Note: the PDK is modified. The flow below ran on IHP SG13G2 with a modified .lib file, in which the cells' delays, pin capacitances and power were randomly rescaled. The results are therefore not those of the original IHP SG13G2. The other PDK files (.lef, .gds, wire RC) are unchanged.

File: config.mk
export PLATFORM = ihp-sg13g2
export DESIGN_NAME = video_syncgen
export DESIGN_NICKNAME = d
export VERILOG_FILES = /design/src/rtl/video_syncgen_pkg.sv /design/src/rtl/video_patgen.sv /design/src/rtl/video_syncgen.sv
export SDC_FILE = /design/constraint.sdc
export NUM_CORES = 1
export LEC_CHECK = 0
export BUFFER_PORTS_ARGS = -buffer_cell sg13g2_buf_4
export CAP_MARGIN = 5
export CORE_ASPECT_RATIO = 0.6
export CORE_UTILIZATION = 37
export DETAILED_ROUTE_END_ITERATION = 16
export LIB_FILES = /design/modified/sg13g2_stdcell_typ_1p20V_25C.lib
export REMOVE_ABC_BUFFERS = 1
export SLEW_MARGIN = 40
export SYNTH_ARGS = -nofsm -noshare
export SYNTH_HDL_FRONTEND = slang
export SYNTH_SLANG_ARGS = --single-unit
File: constraint.sdc
create_clock -name clock_sig -period 3.3 [get_ports clock_sig]
set_clock_uncertainty 0.1 [all_clocks]
set_input_delay 0.66 -clock clock_sig [delete_from_list [all_inputs] [get_ports clock_sig]]
set_output_delay 0.66 -clock clock_sig [all_outputs]
set_load 0.05 [all_outputs]
File: src/rtl/video_syncgen_pkg.sv
// video_syncgen_pkg
//   Shared definitions for the video timing generator:
//   720p60 timing defaults, coordinate widths, pattern_sel encodings,
//   colour-bar palette and bar width.
package video_syncgen_pkg;

  localparam int unsigned H_ACTIVE_720P = 1280;
  localparam int unsigned H_FRONT_720P  = 110;
  localparam int unsigned H_SYNC_720P   = 40;
  localparam int unsigned H_BACK_720P   = 220;
  localparam int unsigned V_ACTIVE_720P = 720;
  localparam int unsigned V_FRONT_720P  = 5;
  localparam int unsigned V_SYNC_720P   = 5;
  localparam int unsigned V_BACK_720P   = 20;

  localparam int unsigned XPOS_W = 11;
  localparam int unsigned YPOS_W = 10;

  localparam int unsigned BAR_COUNT      = 8;
  localparam int unsigned BAR_WIDTH_720P = H_ACTIVE_720P / BAR_COUNT;

  typedef enum logic [1:0] {
    PAT_SOLID = 2'd0,
    PAT_BARS  = 2'd1,
    PAT_RAMP  = 2'd2,
    PAT_GRID  = 2'd3
  } pattern_t;

  // Colour bars, left to right.
  function automatic logic [23:0] bar_color(input logic [2:0] idx);
    logic [23:0] c;
    case (idx)
      3'd0:    c = 24'hC0C0C0;
      3'd1:    c = 24'hC0C000;
      3'd2:    c = 24'h00C0C0;
      3'd3:    c = 24'h00C000;
      3'd4:    c = 24'hC000C0;
      3'd5:    c = 24'hC00000;
      3'd6:    c = 24'h0000C0;
      default: c = 24'h000000;
    endcase
    return c;
  endfunction

endpackage

File: src/rtl/video_patgen.sv
// video_patgen
//   Background pattern source. Decodes the pixel colour from the
//   coordinates of the current counter state and registers it, so rgb
//   lines up with the other registered timing outputs of the top.
// Ports:
//   clock_sig, reset_sig  pixel clock, async active-high reset
//   active                current counter state lies in the active area
//   xpos, y_lsb           active coordinates (y low byte only)
//   pattern_sel, bg_color settings sampled at frame start
//   frame_cnt             frame number for the ramp pattern
//   rgb                   registered {R,G,B}, 0 outside active
module video_patgen import video_syncgen_pkg::*; #(
  parameter int unsigned BAR_W = BAR_WIDTH_720P
) (
  input  logic              clock_sig,
  input  logic              reset_sig,
  input  logic              active,
  input  logic [XPOS_W-1:0] xpos,
  input  logic [7:0]        y_lsb,
  input  pattern_t          pattern_sel,
  input  logic [23:0]       bg_color,
  input  logic [7:0]        frame_cnt,
  output logic [23:0]       rgb
);

  localparam logic [XPOS_W-1:0] BAR_LAST = XPOS_W'(BAR_W - 1);

  logic [XPOS_W-1:0] bar_cnt;
  logic [2:0]        bar_idx;
  logic [XPOS_W-1:0] cur_cnt;
  logic [2:0]        cur_idx;
  logic              line_first;
  logic [23:0]       pix;

  always_comb begin
    // The bar sub-counter restarts on the first active pixel of each line,
    // so the first pixel uses index 0 regardless of what is stored.
    line_first = active && (xpos == '0);
    cur_cnt    = line_first ? '0 : bar_cnt;
    cur_idx    = line_first ? '0 : bar_idx;
    case (pattern_sel)
      PAT_SOLID: pix = bg_color;
      PAT_BARS:  pix = bar_color(cur_idx);
      PAT_RAMP:  pix = {xpos[7:0], y_lsb, frame_cnt};
      PAT_GRID:  pix = ((xpos[5:0] == 6'd0) || (y_lsb[5:0] == 6'd0)) ?
                       24'hFFFFFF : bg_color;
      default:   pix = bg_color;
    endcase
  end

  always_ff @(posedge clock_sig or posedge reset_sig) begin
    if (reset_sig) begin
      rgb     <= '0;
      bar_cnt <= '0;
      bar_idx <= '0;
    end else begin
      rgb <= active ? pix : 24'h000000;
      if (active) begin
        if (cur_cnt == BAR_LAST) begin
          bar_cnt <= '0;
          bar_idx <= cur_idx + 3'd1;
        end else begin
          bar_cnt <= cur_cnt + 1'b1;
          bar_idx <= cur_idx;
        end
      end
    end
  end

endmodule

File: src/rtl/video_syncgen.sv
// video_syncgen
//   Video timing generator (720p60 by default) with built-in background
//   pattern. Every output is registered one clock after the counter state
//   it describes, so all outputs are mutually aligned.
// Ports:
//   clock_sig, reset_sig     pixel clock, async active-high reset
//   enable                   async run request (2-FF synchronised)
//   pattern_sel, bg_color    pattern choice / background, taken at frame start
//   active_out               pixel valid
//   r_out, g_out, b_out      pixel colour
//   hsyncn_out, vsyncn_out   active-low syncs
//   xpos_out, ypos_out       active coordinates, 0 outside active
//   frame_top                pulse on the first active pixel of a frame
module video_syncgen import video_syncgen_pkg::*; #(
  parameter int unsigned H_ACTIVE = H_ACTIVE_720P,
  parameter int unsigned H_FRONT  = H_FRONT_720P,
  parameter int unsigned H_SYNC   = H_SYNC_720P,
  parameter int unsigned H_BACK   = H_BACK_720P,
  parameter int unsigned V_ACTIVE = V_ACTIVE_720P,
  parameter int unsigned V_FRONT  = V_FRONT_720P,
  parameter int unsigned V_SYNC   = V_SYNC_720P,
  parameter int unsigned V_BACK   = V_BACK_720P
) (
  input  logic              clock_sig,
  input  logic              reset_sig,
  input  logic              enable,
  input  logic [1:0]        pattern_sel,
  input  logic [23:0]       bg_color,
  output logic              active_out,
  output logic [7:0]        r_out,
  output logic [7:0]        g_out,
  output logic [7:0]        b_out,
  output logic              hsyncn_out,
  output logic              vsyncn_out,
  output logic [XPOS_W-1:0] xpos_out,
  output logic [YPOS_W-1:0] ypos_out,
  output logic              frame_top
);

  localparam int unsigned H_TOTAL = H_SYNC + H_BACK + H_ACTIVE + H_FRONT;
  localparam int unsigned V_TOTAL = V_SYNC + V_BACK + V_ACTIVE + V_FRONT;

  localparam logic [XPOS_W-1:0] H_SYNC_END = XPOS_W'(H_SYNC);
  localparam logic [XPOS_W-1:0] H_ACT_BEG  = XPOS_W'(H_SYNC + H_BACK);
  localparam logic [XPOS_W-1:0] H_ACT_END  = XPOS_W'(H_SYNC + H_BACK + H_ACTIVE);
  localparam logic [XPOS_W-1:0] H_LAST     = XPOS_W'(H_TOTAL - 1);
  localparam logic [YPOS_W-1:0] V_SYNC_END = YPOS_W'(V_SYNC);
  localparam logic [YPOS_W-1:0] V_ACT_BEG  = YPOS_W'(V_SYNC + V_BACK);
  localparam logic [YPOS_W-1:0] V_ACT_END  = YPOS_W'(V_SYNC + V_BACK + V_ACTIVE);
  localparam logic [YPOS_W-1:0] V_LAST     = YPOS_W'(V_TOTAL - 1);

  logic              en_meta;
  logic              en_sync;
  logic [XPOS_W-1:0] hcount;
  logic [YPOS_W-1:0] vcount;
  logic [7:0]        frame_cnt;
  pattern_t          pat_q;
  logic [23:0]       bg_q;

  logic              in_active;
  logic              hsync_d;
  logic              vsync_d;
  logic              top_d;
  logic              frame_start;
  logic [XPOS_W-1:0] x_d;
  logic [YPOS_W-1:0] y_d;
  logic [23:0]       rgb;

  always_ff @(posedge clock_sig or posedge reset_sig) begin
    if (reset_sig) begin
      en_meta <= 1'b0;
      en_sync <= 1'b0;
    end else begin
      en_meta <= enable;
      en_sync <= en_meta;
    end
  end

  // While stopped the counters sit at 0, so the first running cycle is
  // always the start of a frame.
  always_ff @(posedge clock_sig or posedge reset_sig) begin
    if (reset_sig) begin
      hcount <= '0;
      vcount <= '0;
    end else if (!en_sync) begin
      hcount <= '0;
      vcount <= '0;
    end else if (hcount == H_LAST) begin
      hcount <= '0;
      vcount <= (vcount == V_LAST) ? '0 : vcount + 1'b1;
    end else begin
      hcount <= hcount + 1'b1;
    end
  end

  // Frame number only advances on completed frames; an aborted frame
  // leaves it unchanged.
  always_ff @(posedge clock_sig or posedge reset_sig) begin
    if (reset_sig) begin
      frame_cnt <= '0;
      pat_q     <= PAT_SOLID;
      bg_q      <= '0;
    end else begin
      if (en_sync && (hcount == H_LAST) && (vcount == V_LAST)) begin
        frame_cnt <= frame_cnt + 8'd1;
      end
      if (frame_start) begin
        pat_q <= pattern_t'(pattern_sel);
        bg_q  <= bg_color;
      end
    end
  end

  always_comb begin
    frame_start = en_sync && (hcount == '0) && (vcount == '0);
    in_active   = en_sync &&
                  (hcount >= H_ACT_BEG) && (hcount < H_ACT_END) &&
                  (vcount >= V_ACT_BEG) && (vcount < V_ACT_END);
    hsync_d     = en_sync && (hcount < H_SYNC_END);
    vsync_d     = en_sync && (vcount < V_SYNC_END);
    top_d       = in_active && (hcount == H_ACT_BEG) && (vcount == V_ACT_BEG);
    x_d         = in_active ? (hcount - H_ACT_BEG) : '0;
    y_d         = in_active ? (vcount - V_ACT_BEG) : '0;
  end

  always_ff @(posedge clock_sig or posedge reset_sig) begin
    if (reset_sig) begin
      active_out <= 1'b0;
      hsyncn_out <= 1'b1;
      vsyncn_out <= 1'b1;
      xpos_out   <= '0;
      ypos_out   <= '0;
      frame_top  <= 1'b0;
    end else begin
      active_out <= in_active;
      hsyncn_out <= ~hsync_d;
      vsyncn_out <= ~vsync_d;
      xpos_out   <= x_d;
      ypos_out   <= y_d;
      frame_top  <= top_d;
    end
  end

  video_patgen #(
    .BAR_W (H_ACTIVE / BAR_COUNT)
  ) u_patgen (
    .clock_sig   (clock_sig),
    .reset_sig   (reset_sig),
    .active      (in_active),
    .xpos        (x_d),
    .y_lsb       (y_d[7:0]),
    .pattern_sel (pat_q),
    .bg_color    (bg_q),
    .frame_cnt   (frame_cnt),
    .rgb         (rgb)
  );

  assign r_out = rgb[23:16];
  assign g_out = rgb[15:8];
  assign b_out = rgb[7:0];

endmodule

File: ihp-sg13g2_excerpts/config.mk
# Some lines of ihp-sg13g2/config.mk
# The design's config.mk overrides what is set with ?=.
export DONT_USE_CELLS += \
sg13g2_lgcp_1 \
sg13g2_sighold \
sg13g2_slgcp_1 \
sg13g2_dfrbp_2
export CORE_MARGIN ?= 17.5
export PLACE_DENSITY ?= 0.65
export MIN_ROUTING_LAYER    ?= Metal2
export MAX_ROUTING_LAYER    ?= Metal5
File: ihp-sg13g2_excerpts/tech.lef
# Some lines of ihp-sg13g2/lef/sg13g2_tech.lef
LAYER Metal2
  TYPE ROUTING ;
  DIRECTION VERTICAL ;
  PITCH 0.48 ;
  WIDTH 0.20 ;
END Metal2
LAYER Metal3
  TYPE ROUTING ;
  DIRECTION HORIZONTAL ;
  PITCH 0.42 ;
  WIDTH 0.20 ;
END Metal3
LAYER Metal4
  TYPE ROUTING ;
  DIRECTION VERTICAL ;
  PITCH 0.48 ;
  WIDTH 0.20 ;
END Metal4
LAYER Metal5
  TYPE ROUTING ;
  DIRECTION HORIZONTAL ;
  PITCH 0.42 ;
  WIDTH 0.20 ;
END Metal5
# Some lines of ihp-sg13g2/lef/sg13g2_stdcell.lef
SITE CoreSite
  CLASS CORE ;
  SIZE 0.48 BY 3.78 ;
END CoreSite
File: ihp-sg13g2_excerpts/setRC.tcl
# Some lines of ihp-sg13g2/setRC.tcl
# Resistance in kohm and capacitance in pF, per um of wire. Final timing uses extracted values instead.
set_layer_rc -layer Metal2 -resistance 2.53519E-03 -capacitance 1.69121E-04
set_layer_rc -layer Metal3 -resistance 1.54329E-03 -capacitance 1.82832E-04
set_layer_rc -layer Metal4 -resistance 6.31424E-04 -capacitance 1.66454E-04
set_layer_rc -layer Metal5 -resistance 6.84051E-04 -capacitance 8.57431E-05
set_wire_rc -signal -resistance 2.07259E-03 -capacitance 1.73072E-04
set_wire_rc -clock -resistance 2.48603E-03 -capacitance 1.44812E-04
File: ihp-sg13g2_excerpts/modified/cells.lib
/* modified .lib (not the original values) */
/* An excerpt, not the whole library; the values are the modified ones that the flow read. Cells:
   for some kinds of gate, the type with the most instances after synthesis (run 1). Some cells of
   the worst setup path after layout (run 1) are included. Delay tables are given for some arcs of
   that path, cut to the rows and columns near its slews and loads. Further tables are examples,
   with their first few index points only. Everything else is left out. */
/* /design/modified/sg13g2_stdcell_typ_1p20V_25C.lib (modified) */
library (sg13g2_stdcell_typ_1p20V_25C) {
  delay_model : table_lookup;
  capacitive_load_unit (1,pf);
  leakage_power_unit : "1pW";
  time_unit : "1ns";
  voltage_unit : "1V";
  nom_voltage : 1.2;
  power_lut_template (POWER_7x7ds1) {
    variable_1 : input_transition_time;
    variable_2 : total_output_net_capacitance;
  }
  lu_table_template (TIMING_DELAY_7x7ds1) {
    variable_1 : input_net_transition;
    variable_2 : total_output_net_capacitance;
  }
  power_lut_template (passive_POWER_7x1ds1) {
    variable_1 : input_transition_time;
  }
  cell (sg13g2_a21oi_1) {
    area : 9.072;
    cell_leakage_power : 171.716;
    pin (Y) {
      direction : "output";
      function : "!((A1*A2)+B1)";
      max_capacitance : 0.3;
      timing () {
        related_pin : "A2";
        timing_sense : negative_unate;
        timing_type : combinational;
        cell_rise (TIMING_DELAY_7x7ds1) {
          index_1 ("0.0966, 0.174");
          index_2 ("0.001, 0.0234");
          values ( \
            "0.084787, 0.22403", \
            "0.102139, 0.252426" \
          );
        }
      }
    }
    pin (A1) {
      direction : "input";
      capacitance : 0.00328517;
      rise_capacitance : 0.00325465;
      fall_capacitance : 0.00331569;
    }
    pin (A2) {
      direction : "input";
      capacitance : 0.00332394;
      rise_capacitance : 0.00337444;
      fall_capacitance : 0.00327344;
    }
    pin (B1) {
      direction : "input";
      capacitance : 0.00313734;
      rise_capacitance : 0.00321419;
      fall_capacitance : 0.00306049;
    }
  }
  cell (sg13g2_and2_1) {
    area : 9.072;
    cell_leakage_power : 206.415;
    pin (X) {
      direction : "output";
      function : "(A*B)";
      max_capacitance : 0.3;
      timing () {
        related_pin : "A";
        timing_sense : positive_unate;
        timing_type : combinational;
        cell_rise (TIMING_DELAY_7x7ds1) {
          index_1 ("0.0186, 0.0966, 0.174");
          index_2 ("0.001, 0.0234");
          values ( \
            "0.0470712, 0.0959082", \
            "0.0699259, 0.119454", \
            "0.0849238, 0.135038" \
          );
        }
      }
    }
    pin (A) {
      direction : "input";
      capacitance : 0.00239001;
      rise_capacitance : 0.00239171;
      fall_capacitance : 0.0023883;
    }
    pin (B) {
      direction : "input";
      capacitance : 0.00238395;
      rise_capacitance : 0.00243413;
      fall_capacitance : 0.00233378;
    }
  }
  cell (sg13g2_buf_1) {
    area : 7.2576;
    cell_leakage_power : 231.666;
    pin (X) {
      direction : "output";
      function : "A";
      max_capacitance : 0.3;
      timing () {
        related_pin : "A";
        timing_sense : positive_unate;
        timing_type : combinational;
        cell_fall (TIMING_DELAY_7x7ds1) {
          index_1 ("0.0186, 0.0966, 0.174, 0.3294, 0.6408, 1.263");
          index_2 ("0.0234, 0.039, 0.0648, 0.108");
          values ( \
            "0.100339, 0.13278, 0.186156, 0.275416", \
            "0.132186, 0.164689, 0.218108, 0.307379", \
            "0.152022, 0.184625, 0.238187, 0.327421", \
            "0.180968, 0.213483, 0.267104, 0.356369", \
            "0.220663, 0.253211, 0.306705, 0.395657", \
            "0.272404, 0.306135, 0.35998, 0.448821" \
          );
        }
      }
    }
    pin (A) {
      direction : "input";
      capacitance : 0.00251236;
      rise_capacitance : 0.00254493;
      fall_capacitance : 0.0024798;
    }
  }
  cell (sg13g2_dfrbpq_1) {
    area : 48.9888;
    cell_leakage_power : 1066.98;
    pin (Q) {
      direction : "output";
      function : "IQ";
      max_capacitance : 0.3;
      timing () {
        related_pin : "CLK";
        timing_sense : non_unate;
        timing_type : rising_edge;
        cell_rise (TIMING_DELAY_7x7ds1) {
          index_1 ("0.0186, 0.0966");
          index_2 ("0.0234, 0.039");
          values ( \
            "0.208263, 0.24898", \
            "0.24412, 0.284946" \
          );
        }
      }
    }
    pin (CLK) {
      direction : "input";
      capacitance : 0.00254811;
      rise_capacitance : 0.0027318;
      fall_capacitance : 0.00233379;
      internal_power () {
        rise_power (passive_POWER_7x1ds1) {
          index_1 ("0.0186, 0.0966");
          values ( \
            "0.00751182, 0.00724914" \
          );
        }
      }
    }
    pin (D) {
      direction : "input";
      capacitance : 0.00130605;
      rise_capacitance : 0.00129677;
      fall_capacitance : 0.00131534;
    }
    pin (RESET_B) {
      direction : "input";
      capacitance : 0.00467973;
      rise_capacitance : 0.00468886;
      fall_capacitance : 0.00467211;
    }
    ff (IQ,IQN) {
      clear : "RESET_B'";
      clocked_on : "CLK";
      next_state : "D";
    }
  }
  cell (sg13g2_inv_1) {
    area : 5.4432;
    cell_leakage_power : 122.226;
    pin (Y) {
      direction : "output";
      function : "!(A)";
      max_capacitance : 0.3;
      timing () {
        related_pin : "A";
        timing_sense : negative_unate;
        timing_type : combinational;
        cell_rise (TIMING_DELAY_7x7ds1) {
          index_1 ("0.0186, 0.0966, 0.174");
          index_2 ("0.001, 0.0234");
          values ( \
            "0.0176856, 0.0730113", \
            "0.0342567, 0.109546", \
            "0.042535, 0.138486" \
          );
        }
      }
    }
    pin (A) {
      direction : "input";
      capacitance : 0.00246601;
      rise_capacitance : 0.00251051;
      fall_capacitance : 0.00242151;
    }
  }
  cell (sg13g2_mux2_1) {
    area : 18.144;
    cell_leakage_power : 477.898;
    pin (X) {
      direction : "output";
      function : "(!S*A0)+(S*A1)";
      max_capacitance : 0.3;
      timing () {
        related_pin : "A0";
        timing_sense : positive_unate;
        timing_type : combinational;
        cell_rise (TIMING_DELAY_7x7ds1) {
          index_1 ("0.0186, 0.0966");
          index_2 ("0.001, 0.0234, 0.039");
          values ( \
            "0.0777625, 0.147273, 0.190965", \
            "0.112718, 0.182556, 0.226343" \
          );
        }
      }
    }
    pin (A0) {
      direction : "input";
      capacitance : 0.00278055;
      rise_capacitance : 0.00282301;
      fall_capacitance : 0.00273808;
    }
    pin (A1) {
      direction : "input";
      capacitance : 0.00288461;
      rise_capacitance : 0.0029269;
      fall_capacitance : 0.00284232;
    }
    pin (S) {
      direction : "input";
      capacitance : 0.00505031;
      rise_capacitance : 0.00509659;
      fall_capacitance : 0.00500403;
    }
  }
  cell (sg13g2_nand2_1) {
    area : 7.2576;
    cell_leakage_power : 122.681;
    pin (Y) {
      direction : "output";
      function : "!(A*B)";
      max_capacitance : 0.3;
    }
    pin (A) {
      direction : "input";
      capacitance : 0.00349198;
      rise_capacitance : 0.00354244;
      fall_capacitance : 0.00344151;
    }
    pin (B) {
      direction : "input";
      capacitance : 0.00360353;
      rise_capacitance : 0.0037462;
      fall_capacitance : 0.00346084;
    }
  }
  cell (sg13g2_nand2b_1) {
    area : 9.072;
    pin (Y) {
      direction : "output";
      function : "!(!A_N*B)";
      max_capacitance : 0.3;
      timing () {
        related_pin : "B";
        timing_sense : negative_unate;
        timing_type : combinational;
        cell_fall (TIMING_DELAY_7x7ds1) {
          index_1 ("0.0186, 0.0966");
          index_2 ("0.001, 0.0234");
          values ( \
            "0.0431552, 0.151057", \
            "0.0697328, 0.191481" \
          );
        }
      }
    }
    pin (A_N) {
      direction : "input";
      capacitance : 0.00271304;
      rise_capacitance : 0.00274924;
      fall_capacitance : 0.00267683;
    }
    pin (B) {
      direction : "input";
      capacitance : 0.0036607;
      rise_capacitance : 0.00380389;
      fall_capacitance : 0.00351752;
    }
  }
  cell (sg13g2_nor2_1) {
    area : 7.2576;
    cell_leakage_power : 155.896;
    pin (Y) {
      direction : "output";
      function : "!(A+B)";
      max_capacitance : 0.3;
      timing () {
        related_pin : "A";
        timing_sense : negative_unate;
        timing_type : combinational;
        cell_rise (TIMING_DELAY_7x7ds1) {
          index_1 ("0.0966, 0.174");
          index_2 ("0.001, 0.0234, 0.039");
          values ( \
            "0.0452713, 0.140788, 0.202943", \
            "0.0541429, 0.159525, 0.222474" \
          );
        }
      }
      internal_power () {
        related_pin : "B";
        rise_power (POWER_7x7ds1) {
          index_1 ("0.0186, 0.0966");
          index_2 ("0.001, 0.0234");
          values ( \
            "0.00227585, 0.00270153", \
            "0.00219086, 0.00244346" \
          );
        }
      }
    }
    pin (A) {
      direction : "input";
      capacitance : 0.00258458;
      rise_capacitance : 0.00256035;
      fall_capacitance : 0.0026088;
    }
    pin (B) {
      direction : "input";
      capacitance : 0.0024812;
      rise_capacitance : 0.00254385;
      fall_capacitance : 0.00241854;
    }
  }
  cell (sg13g2_o21ai_1) {
    area : 9.072;
    cell_leakage_power : 335.596;
    pin (Y) {
      direction : "output";
      function : "!((A1+A2)*B1)";
      max_capacitance : 0.3;
      timing () {
        related_pin : "A1";
        timing_sense : negative_unate;
        timing_type : combinational;
        cell_rise (TIMING_DELAY_7x7ds1) {
          index_1 ("0.0186, 0.0966, 0.174");
          index_2 ("0.001, 0.0234, 0.039");
          values ( \
            "0.0688467, 0.230336, 0.340914", \
            "0.0982087, 0.263713, 0.374582", \
            "0.117301, 0.292278, 0.403553" \
          );
        }
      }
      internal_power () {
        related_pin : "B1";
        rise_power (POWER_7x7ds1) {
          index_1 ("0.0186, 0.0966, 0.174");
          index_2 ("0.001, 0.0234");
          values ( \
            "0.00208863, 0.002722", \
            "0.00189948, 0.00243091", \
            "0.00208235, 0.00225251" \
          );
        }
      }
    }
    pin (A1) {
      direction : "input";
      capacitance : 0.00418072;
      rise_capacitance : 0.00429558;
      fall_capacitance : 0.00406586;
    }
    pin (A2) {
      direction : "input";
      capacitance : 0.00414234;
      rise_capacitance : 0.00437415;
      fall_capacitance : 0.00391054;
    }
    pin (B1) {
      direction : "input";
      capacitance : 0.00397994;
      rise_capacitance : 0.00409153;
      fall_capacitance : 0.00386835;
    }
  }
  cell (sg13g2_or2_1) {
    area : 9.072;
    cell_leakage_power : 162.002;
    pin (X) {
      direction : "output";
      function : "(A+B)";
      max_capacitance : 0.3;
    }
    pin (A) {
      direction : "input";
      capacitance : 0.00259219;
      rise_capacitance : 0.00258227;
      fall_capacitance : 0.0026021;
    }
    pin (B) {
      direction : "input";
      capacitance : 0.00241198;
      rise_capacitance : 0.00246641;
      fall_capacitance : 0.00235753;
    }
  }
  cell (sg13g2_or3_2) {
    area : 14.5152;
    pin (X) {
      direction : "output";
      function : "(A+B+C)";
      max_capacitance : 0.6;
      timing () {
        related_pin : "A";
        timing_sense : positive_unate;
        timing_type : combinational;
        cell_rise (TIMING_DELAY_7x7ds1) {
          index_1 ("0.0966, 0.174, 0.3294");
          index_2 ("0.001, 0.0468");
          values ( \
            "0.131252, 0.213796", \
            "0.166066, 0.250861", \
            "0.21752, 0.307444" \
          );
        }
      }
    }
    pin (A) {
      direction : "input";
      capacitance : 0.00271497;
      rise_capacitance : 0.00272368;
      fall_capacitance : 0.00270626;
    }
    pin (B) {
      direction : "input";
      capacitance : 0.00264762;
      rise_capacitance : 0.00268415;
      fall_capacitance : 0.00261109;
    }
    pin (C) {
      direction : "input";
      capacitance : 0.00251655;
      rise_capacitance : 0.00261975;
      fall_capacitance : 0.00241334;
    }
  }
  cell (sg13g2_xnor2_1) {
    area : 14.5152;
    cell_leakage_power : 278.517;
    pin (Y) {
      direction : "output";
      function : "!(A^B)";
      max_capacitance : 0.3;
      timing () {
        related_pin : "A";
        timing_sense : non_unate;
        timing_type : combinational;
        cell_rise (TIMING_DELAY_7x7ds1) {
          index_1 ("0.0186, 0.0966");
          index_2 ("0.001, 0.0234, 0.039");
          values ( \
            "0.0391652, 0.134219, 0.19897", \
            "0.0589952, 0.15738, 0.222393" \
          );
        }
      }
    }
    pin (A) {
      direction : "input";
      capacitance : 0.00494718;
      rise_capacitance : 0.00497638;
      fall_capacitance : 0.00491797;
    }
    pin (B) {
      direction : "input";
      capacitance : 0.00447771;
      rise_capacitance : 0.00449646;
      fall_capacitance : 0.00445897;
    }
  }
}
Results with the modified .lib:
Use of the excerpt's cells after synthesis (run 1)
Instances and area
  dfrbpq_1: count 120, area 5878.7 sq um
  nor2_1: count 82, area 595.1 sq um
  o21ai_1: count 55, area 499.0 sq um
  nand2_1: count 29, area 210.5 sq um
  mux2_1: count 27, area 489.9 sq um
  a21oi_1: count 22, area 199.6 sq um
  xnor2_1: count 20, area 290.3 sq um
  and2_1: count 19, area 172.4 sq um
  buf_1: count 19, area 137.9 sq um
  inv_1: count 18, area 98.0 sq um
  nand2b_1: count 17, area 154.2 sq um
  or2_1: count 7, area 63.5 sq um
  or3_2: count 1, area 14.5 sq um
  other types (22): count 125, area 1576.6 sq um
  total: count 561, area 10380.1 sq um

Slew, load and delay along the final worst setup path (run 1)
Extracted parasitics: loads include the wires, and delays are computed at the effective capacitance, not at the whole load.
Launch
  path type: register to register
  clock arrival at the launching flip-flop: 0.3417 ns
Arc by arc
  dfrbpq_1: pins CLK to Q, edge in and out rise to rise, input wire delay 0.0000 ns, slew at the input 0.0202 ns, output load 0.0379 pF, arc delay 0.2466 ns
  or3_2: pins A to X, edge in and out rise to rise, input wire delay 0.0004 ns, slew at the input 0.1491 ns, output load 0.0185 pF, arc delay 0.1869 ns
  nand2b_1: pins B to Y, edge in and out rise to fall, input wire delay 0.0002 ns, slew at the input 0.0594 ns, output load 0.0188 pF, arc delay 0.1487 ns
  a21oi_1: pins A2 to Y, edge in and out fall to rise, input wire delay 0.0002 ns, slew at the input 0.1380 ns, output load 0.0094 pF, arc delay 0.1483 ns
  nand3_1: pins B to Y, edge in and out rise to fall, input wire delay 0.0001 ns, slew at the input 0.1110 ns, output load 0.0696 pF, arc delay 0.5754 ns
  buf_1: pins A to X, edge in and out fall to fall, input wire delay 0.0011 ns, slew at the input 0.6597 ns, output load 0.0269 pF, arc delay 0.2294 ns
  buf_1: pins A to X, edge in and out fall to fall, input wire delay 0.0002 ns, slew at the input 0.0904 ns, output load 0.0392 pF, arc delay 0.1618 ns
  buf_1: pins A to X, edge in and out fall to fall, input wire delay 0.0013 ns, slew at the input 0.1177 ns, output load 0.0343 pF, arc delay 0.1599 ns
  nor2_1: pins A to Y, edge in and out fall to rise, input wire delay 0.0003 ns, slew at the input 0.1043 ns, output load 0.0060 pF, arc delay 0.0677 ns
End of the path
  arrival time: 2.2703 ns
  data required time: 3.4274 ns
  setup slack: 1.1571 ns

Results with the modified .lib:
==> results of run 1 <==
## path summary, 6_finish.rpt
check                           from            to
max                        vcount[0]   xpos_out[3]
min                          en_meta       en_sync
max reg2reg                vcount[0]   xpos_out[3]
min in group asynchronous  reset_sig      bg_q[19]
min reg2reg                  en_meta       en_sync
max in group asynchronous  reset_sig  frame_cnt[3]
## layout make-up
cell class / count / area [um^2] / area share, %
clock buffer: 57 / 1560 / 12.2
inverter: 19 / 132 / 1.03
sequential: 120 / 5880 / 45.7
multi-input combinational: 378 / 3850 / 30.0
timing repair buffer: 120 / 1430 / 11.1
## per-stage QoR
| step | cells | cell area, um^2 | power [mW] |
|---|---|---|---|
| after detailed placement | 637 | 11300 | 1.72 |
| final | 694 | 12900 | 4.05 |
| after global routing | 694 | 12900 | 4.18 |
| after floorplan | 517 | 9860 | 1.63 |
| after global placement | 637 | 11300 | 1.71 |
| after CTS | 694 | 12900 | 4.07 |
## power by group
part	switching (mW)	internal [mW]
registers	0.0415	1.41
clock network	0.573	1.77
logic	0.137	0.126
## Yosys cell counts, drive strengths merged
library cell    n
nand2          31
inv            19
nor2           82
dfrbpq        120
nand3          15
a221oi          2
or4             4
or2             7
nand3b          6
a21oi          23
mux2           27
a22oi           3
o21ai          55
or3             3
nor3           13
nor2b           3
nor4           14
and4            2
a21o            3
nand2b         18
xnor2          20
and2           19
nand4           5
xor2           17
buf            44
and3            6
## metal layers
layer,global-route usage [%],wire [um],part of all wire [%]
Metal2,15.2,10200,49
Metal4,0,268,1.3
Metal3,12.2,10200,49
Metal5,0,18,0.087
## logic make-up after synthesis
group | count (synthesis) | synth area share [%]
and+or+nand+nor | 228 | 19.4
AOI/OAI and AO/OA | 86 | 7.83
buffers and inverters | 63 | 6.28
xor gates and xnor gates | 37 | 5.17
muxes | 27 | 4.72
DFF | 120 | 56.6
## sequential cells by signal, indices dropped and copies added, names as in the netlist, 2 cells and up
| name | cells |
|---|---|
| bg_q | 24 |
| u_patgen.bar_cnt | 11 |
| ypos_out | 10 |
| hcount | 11 |
| xpos_out | 11 |
| pat_q | 2 |
| u_patgen.rgb | 24 |
| u_patgen.bar_idx | 3 |
| vcount | 10 |
| frame_cnt | 8 |
## cell usage in the layout (no fill, tap or decap)
master    netlist  routed
or4_1           4       4
nor4_2          1       1
buf_4           7      77
nand2b_1       17      17
a221oi_1        2       2
a21o_1          3       3
nor3_1         13      13
mux2_1         27      27
a22oi_1         3       3
buf_1          19      51
nand2b_2        1       1
nand3b_1        6       6
xor2_1         17      17
or3_1           2       2
o21ai_1        55      55
or2_1           7       7
inv_16          1       1
dfrbpq_1      120     120
nor2_1         82      82
nor4_1         13      13
and4_1          2       2
or3_2           1       1
xnor2_1        20      20
a21oi_2         1       1
nand3_1        15      15
nand2_1        29      29
a21oi_1        22      22
nand4_1         5       5
nand2_2         2       2
and2_1         19      19
inv_1          18      18
and3_1          6       6
buf_8           8      33
nor2b_1         3       3
buf_16          0      16
## critical path, stage by stage (launching register included)
cell and delay (ns):
dfrbpq_1 0.25, or3_2 0.19, nand2b_1 0.15, a21oi_1 0.15, nand3_1 0.58, buf_1 0.23
buf_1 0.16, buf_1 0.16, nor2_1 0.07
==> results.sh, run 1 <==
export IMPL_status="finished, violations left"
export IMPL_violations="max-fanout violations"
export IMPL_power_leakage_nw=2130
export IMPL_fin_util_pct=47.8
export IMPL_postCtsSetupRepairBufs=0
export IMPL_r2r_slack_ns=1.16
export IMPL_core_mm2=0.0269
export IMPL_ys_warnings_count=1
export IMPL_grt_use_total_pct=6.79
export IMPL_cts_buffers=49
export IMPL_first_global_vias=4591
export IMPL_setup_ws_ns=1.16
export IMPL_synth_cell_type_count=35
export IMPL_dpl_worst_slack_ns=1.16
export IMPL_overflow=0
export IMPL_drv_fanout=1
export IMPL_worst_setup_path_start_kind="flip-flop"
export IMPL_start_util_pct=38.6
export IMPL_dieArea_mm2=0.0414
export IMPL_insertion_delay_ns=0.35
export IMPL_min_period_ns=2.14
export IMPL_numPortBuffers=77
export IMPL_clkTransAtPathRegs_ns=0.02
export IMPL_synth_yosys_seq_area_share_pct=56.6
export IMPL_clkSinkCount=120
export IMPL_fmax_ghz=0.467
export IMPL_io_pins=78
export IMPL_hold_ws_ns=0.0782
export IMPL_routedWlPerCell_um=29.7
export IMPL_slew_headroom_pct=70.4
export IMPL_irDropWorstVdd_uv=13000
export IMPL_holdPathStages=0
export IMPL_max_cap_violations=0
export IMPL_vias_per_cell=6.20
export IMPL_hold_buffers=0
export IMPL_ctsResizeCount=0
export IMPL_finalSetupViolCount=0
export IMPL_worstPathArrival_ns=2.27
export IMPL_tightest_slew_ns=0.742
export IMPL_area_delta_synth_final_pct=23.8
export IMPL_yosys_top_cells_area="dfrbpq_1, nor2_1, o21ai_1, mux2_1, xnor2_1"
export IMPL_yosysTopAreaCellShare_pct=56.6
export IMPL_path_class="flip-flop to flip-flop"
export IMPL_rows=33
export IMPL_num_vias=4304
export IMPL_setup_tns_ns=0
export IMPL_cts_htree_levels=5
export IMPL_netlist_instances=561
export IMPL_cp_required_ns=3.43
export IMPL_diodes=0
export IMPL_die_width_um=251
export IMPL_hold_viol_final=0
export IMPL_drt_pass1_iter_count=4
export IMPL_drt_wl_total_mm=20.6
export IMPL_ys_ff_latch=120
export IMPL_root_buffer="buf_8"
export IMPL_grt_pass1_wl_mm=32.1
export IMPL_first_iter_violations=204
export IMPL_period_share_pct=64.9
export IMPL_slew_violations=0
export IMPL_syn_area_per_cell_um2=18.5
export IMPL_cts_tree="built"
export IMPL_cp_max_fo=8
export IMPL_fp_dieH_um=165
export IMPL_nWellTaps=0
export IMPL_r2r_cells=8
export IMPL_n_fill_cell=1526
export IMPL_power_density_mw_per_mm2=315
export IMPL_drc=0
export IMPL_clock_path_buffers=3
export IMPL_endpoint_kind="flip-flop"
export IMPL_grt_max_degree=17
export IMPL_hold_path_class="flip-flop to flip-flop"
export IMPL_drive_gt1_share_pct=19.2
export IMPL_antenna_found_initial=0
export IMPL_rsz0062_at_grt="no"
export IMPL_drtAntennaViolNets=0
export IMPL_synth_largest_area_cell="dfrbpq_1"
export IMPL_dp_hpwl_mm=15.6
export IMPL_gp_congestion=0.507
export IMPL_syn_cell_area_mm2=0.0104
export IMPL_nets=717
Note: power is estimated with default switching activity, not from simulation.
==> run 2: changes to the inputs <==
==> constraint.sdc (replaced) <==
create_clock -name clock_sig -period 2.2 [get_ports clock_sig]
set_clock_uncertainty 0.1 [all_clocks]
set_input_delay 0.44 -clock clock_sig [delete_from_list [all_inputs] [get_ports clock_sig]]
set_output_delay 0.44 -clock clock_sig [all_outputs]
set_load 0.05 [all_outputs]
Results with the modified .lib:
==> run 2 against run 1 <==
The flow still finishes with violations (max-fanout violations). Power is 50% higher. Non-clock buffer count is 8 higher. Clock power is 50% higher. Wire length is 1.8% lower. Critical endpoint is now u_patgen.bar_cnt[6]. Largest power group unchanged.
==> results.sh, run 2 (synthesis gave the netlist of run 1 again) <==
export IMPL_status="finished, violations left"
export IMPL_violations="max-fanout violations"
export IMPL_drtAntennaViolNets=0
export IMPL_finalSetupViolCount=0
export IMPL_fmax_ghz=0.504
export IMPL_power_density_mw_per_mm2=472
export IMPL_clkSinkCount=120
export IMPL_core_mm2=0.0269
export IMPL_ctsResizeCount=0
export IMPL_first_iter_violations=180
export IMPL_dieArea_mm2=0.0414
export IMPL_overflow=0
export IMPL_insertion_delay_ns=0.35
export IMPL_endpoint_kind="flip-flop"
export IMPL_cp_required_ns=2.33
export IMPL_worstPathArrival_ns=2.11
export IMPL_path_class="flip-flop to flip-flop"
export IMPL_crit_family="simple AND/OR/NAND/NOR gates"
export IMPL_diodes=0
export IMPL_hold_path_class="input pin to flip-flop"
export IMPL_antenna_found_initial=0
export IMPL_stdcell_count=702
export IMPL_start_util_pct=38.6
export IMPL_crit_buf_inv=1
export IMPL_dp_hpwl_mm=15.5
export IMPL_gp_congestion=0.511
export IMPL_clock_path_buffers=3
export IMPL_drive_gt1_share_pct=19.1
export IMPL_nWellTaps=0
export IMPL_cpPeakStageDelay_ns=0.55
export IMPL_rows=33
export IMPL_crit_slowest_cell="nand3_1"
export IMPL_cts_tree="built"
export IMPL_num_vias=4320
export IMPL_hold_viol_final=0
export IMPL_crit_chain="nand2_2, nand2b_1, a21oi_1, nand3_1, buf_1, o21ai_1, o21ai_1"
export IMPL_largestRegisters="bg_q (24), u_patgen.rgb (24)"
export IMPL_rsz0062_at_grt="no"
export IMPL_power_leakage_nw=2120
export IMPL_postCtsSetupRepairBufs=0
export IMPL_first_global_vias=4661
export IMPL_hold_buffers=0
export IMPL_mostFrequentLayoutCell="dfrbpq_1"
export IMPL_irDropWorstVdd_uv=10400
export IMPL_clkTransAtPathRegs_ns=0.02
export IMPL_max_cap_violations=0
export IMPL_crit_top_cell="o21ai_1"
export IMPL_numPortBuffers=77
export IMPL_nets=725
export IMPL_grt_pass1_wl_mm=32.1
export IMPL_routedWlPerCell_um=28.9
export IMPL_layout_common_cells="dfrbpq_1, nor2_1, buf_4"
export IMPL_worst_setup_path_start_kind="flip-flop"
export IMPL_fp_dieH_um=165
export IMPL_cts_htree_levels=5
export IMPL_grt_use_total_pct=6.76
export IMPL_finalPower_mw=6.09
export IMPL_tightest_slew_ns=0.617
export IMPL_dpl_worst_slack_ns=0.258
export IMPL_die_width_um=251
export IMPL_vias_per_cell=6.15
export IMPL_slew_headroom_pct=75.4
export IMPL_io_pins=78
export IMPL_root_buffer="buf_8"
export IMPL_grt_max_degree=17
export IMPL_drc=0
export IMPL_cts_buffers=49
export IMPL_min_period_ns=1.98
export IMPL_slew_violations=0
export IMPL_cp_max_fo=7
export IMPL_drt_pass1_iter_count=4
export IMPL_placed_cells=645
export IMPL_area_delta_synth_final_pct=24.4
export IMPL_hold_ws_ns=0.0717
export IMPL_drt_wl_total_mm=20.3
export IMPL_drv_fanout=1
export IMPL_setup_ws_ns=0.218
export IMPL_period_share_pct=90.1
## run 2: cell types whose count changed in the layout (fill, tap and decap cells not counted)
| cell | before | now |
|---|---|---|
| buf_1 | 51 | 58 |
| buf_2 | 0 | 1 |
## run 2: stage by stage
step                      TNS [ns]  cell area (um^2)  utilization [%]
final                            0             12900             48.0
after detailed placement         0             11400             42.2
after global placement           0             11400             42.2
after global routing             0             12900             48.0
after floorplan             -35.80              9860                -
after CTS                        0             12900             48.0
## run 2: final cells by class
type	instances	area, um^2
Fill cell	1517	14000
Sequential cell	120	5880
Multi-Input combinational cell	378	3850
Clock buffer	57	1560
Timing Repair Buffer	128	1490
Inverter	19	132
## run 2: final timing paths
kind	startpoint	endpoint	slack (ns)	cells after the start
max	vcount[4]	u_patgen.bar_cnt[6]	0.22	7
max reg2reg	vcount[4]	u_patgen.bar_cnt[6]	0.22	7
min reg2reg	en_meta	en_sync	0.08	0
max in group asynchronous	reset_sig	u_patgen.rgb[13]	1.18	5
min	enable	en_meta	0.07	1
min in group asynchronous	reset_sig	bg_q[16]	0.42	3
## run 2: metal layers
layer | wire [um] | track usage (%)
Metal2 | 9960 | 15.0
Metal3 | 10100 | 12.2
Metal4 | 242 | 0.0750
Metal5 | 0 | 0
## run 2: where the power goes
group          total (mW)  switching [mW]  internal (mW)
combinational       0.393           0.201          0.192
clock                3.52           0.871           2.65
sequential           2.17          0.0631           2.11
total                6.09            1.14           4.95
==> run 3: changes to the inputs <==
--- a/config.mk
+++ b/config.mk
@@ -8,9 +8,10 @@
 export BUFFER_PORTS_ARGS = -buffer_cell sg13g2_buf_4
 export CAP_MARGIN = 5
 export CORE_ASPECT_RATIO = 0.6
-export CORE_UTILIZATION = 37
+export CORE_UTILIZATION = 60
 export DETAILED_ROUTE_END_ITERATION = 16
 export LIB_FILES = /design/modified/sg13g2_stdcell_typ_1p20V_25C.lib
+export PLACE_DENSITY = 0.85
 export REMOVE_ABC_BUFFERS = 1
 export SLEW_MARGIN = 40
 export SYNTH_ARGS = -nofsm -noshare
==> constraint.sdc (replaced) <==
create_clock -name clock_sig -period 2.31 [get_ports clock_sig]
set_clock_uncertainty 0.1 [all_clocks]
set_input_delay 0.1155 -clock clock_sig [delete_from_list [all_inputs] [get_ports clock_sig]]
set_output_delay 0.1155 -clock clock_sig [all_outputs]
set_load 0.05 [all_outputs]
Results with the modified .lib:
==> run 3 against run 2 <==
The run still ends with max-fanout violations unresolved. First-iteration DRC count is 83% higher. Maximum frequency decreased by 0.37%. Power shrank 3.8%. Critical endpoint is now u_patgen.rgb[4]. Flip-flop and latch count did not move. Non-clock buffer count rose by 27.
==> results.sh, run 3 (synthesis gave the netlist of run 1 again) <==
export IMPL_path_class="flip-flop to flip-flop"
export IMPL_ctsResizeCount=0
export IMPL_die_width_um=205
export IMPL_irDropWorstVdd_uv=6500
export IMPL_cts_htree_levels=5
export IMPL_nets=752
export IMPL_design_area_mm2=0.0134
export IMPL_hold_viol_final=0
export IMPL_period_share_pct=86.1
export IMPL_drive_gt1_share_pct=18.4
export IMPL_rsz0062_at_grt="no"
export IMPL_clkSinkCount=120
export IMPL_rows=26
export IMPL_first_global_vias=4778
export IMPL_status="finished, violations left"
export IMPL_drt_pass1_iter_count=4
export IMPL_worstPathArrival_ns=2.11
export IMPL_power_density_mw_per_mm2=439
export IMPL_drt_wl_total_mm=21.4
export IMPL_mostFrequentLayoutCell="dfrbpq_1"
export IMPL_drc=0
export IMPL_finalPower_mw=5.86
export IMPL_crit_slowest_cell="nand3_1"
export IMPL_placed_cells=644
export IMPL_vias_per_cell=6.38
export IMPL_overflow=0
export IMPL_numPortBuffers=77
export IMPL_crit_buf_inv=3
export IMPL_num_vias=4649
export IMPL_cp_required_ns=2.43
export IMPL_dpl_worst_slack_ns=0.364
export IMPL_core_mm2=0.0167
export IMPL_finalSetupViolCount=0
export IMPL_hold_path_class="flip-flop to flip-flop"
export IMPL_place_area_mm2=0.0113
export IMPL_start_util_pct=62.3
export IMPL_routedWlPerCell_um=29.4
export IMPL_fin_util_pct=80.2
export IMPL_area_delta_synth_final_pct=28.7
export IMPL_dp_hpwl_mm=14.4
export IMPL_violations="max-fanout violations"
export IMPL_io_pins=78
export IMPL_cts_tree="built"
export IMPL_crit_top_cell="buf_1"
export IMPL_min_period_ns=1.99
export IMPL_slew_violations=0
export IMPL_layout_common_cells="dfrbpq_1, nor2_1, buf_4"
export IMPL_cts_buffers=49
export IMPL_drtAntennaViolNets=0
export IMPL_largestRegisters="bg_q (24), u_patgen.rgb (24)"
export IMPL_first_iter_violations=329
export IMPL_drv_fanout=1
export IMPL_crit_chain="nor4_2, nand3b_1, a22oi_1, nand3_1, buf_1, buf_1, buf_1, nor4_1"
export IMPL_max_cap_violations=0
export IMPL_tightest_slew_ns=0.438
export IMPL_stdcell_count=729
export IMPL_grt_use_total_pct=10.5
export IMPL_fp_dieH_um=137
export IMPL_power_leakage_nw=707
export IMPL_grt_pass1_wl_mm=33.9
export IMPL_fmax_ghz=0.503
export IMPL_diodes=0
export IMPL_dieArea_mm2=0.0280
export IMPL_cpPeakStageDelay_ns=0.40
export IMPL_gp_congestion=0.523
export IMPL_slew_headroom_pct=82.5
export IMPL_clock_path_buffers=3
export IMPL_endpoint_kind="flip-flop"
export IMPL_nWellTaps=0
export IMPL_crit_family="simple AND/OR/NAND/NOR gates"
export IMPL_postCtsSetupRepairBufs=0
export IMPL_setup_ws_ns=0.320
export IMPL_root_buffer="buf_8"
export IMPL_grt_max_degree=17
export IMPL_worst_setup_path_start_kind="flip-flop"
export IMPL_clkTransAtPathRegs_ns=0.02
export IMPL_insertion_delay_ns=0.35
export IMPL_cp_max_fo=8
export IMPL_antenna_found_initial=0
export IMPL_hold_buffers=28
-- run 3: cell count changes in the layout (fill, tap and decap cells not counted), sizes merged --
cell         before  now
dlygate4sd3       0   28
buf             185  184
-- run 3: metrics by stage --
step                hold slack (ns)  setup TNS, ns
detailed placement           0.0766              0
floorplan                    0.0458          -8.90
global route                 0.0901              0
global placement             0.0774              0
CTS                          0.0807              0
finish                       0.0893              0
-- run 3: final timing paths --
check	startpoint	depth (start not counted)	slack, ns	endpoint
worst max-delay path	hcount[3]	8	0.32	u_patgen.rgb[4]
worst min-delay path	en_meta	0	0.09	en_sync
worst max register to register	hcount[3]	8	0.32	u_patgen.rgb[4]
worst min register to register	en_meta	0	0.09	en_sync
max in group asynchronous	reset_sig	6	1.10	hcount[9]
min in group asynchronous	reset_sig	3	0.34	pat_q[1]
-- run 3: final cells by class --
class / instances / area (um^2)
clock buffers: 57 / 1560
fillers: 590 / 3290
inverters: 19 / 132
multi-input cells: 378 / 3850
flip-flops and latches: 120 / 5880
repair buffers: 155 / 1940
-- run 3: where the power goes --
group          internal (mW)  total, mW  switching, mW
sequential              2.01       2.08         0.0677
clock                   2.53       3.36          0.833
combinational          0.214      0.426          0.212
total                   4.75       5.86           1.11
-- run 3: routing by layer --
layer   routed length, um  vias up  track usage [%]
Metal1                  -     2315                -
Metal2              10700     2206             25.5
Metal3               9950      128             17.2
Metal4                751        0           0.0784
Metal5                  0        -                0
-- run 3: worst register-to-register path, stage by stage, from the launching register on --
cell	delay [ns]
dfrbpq_1	0.23
nor4_2	0.20
nand3b_1	0.18
a22oi_1	0.13
nand3_1	0.40
buf_1	0.18
buf_1	0.15
buf_1	0.18
nor4_1	0.12
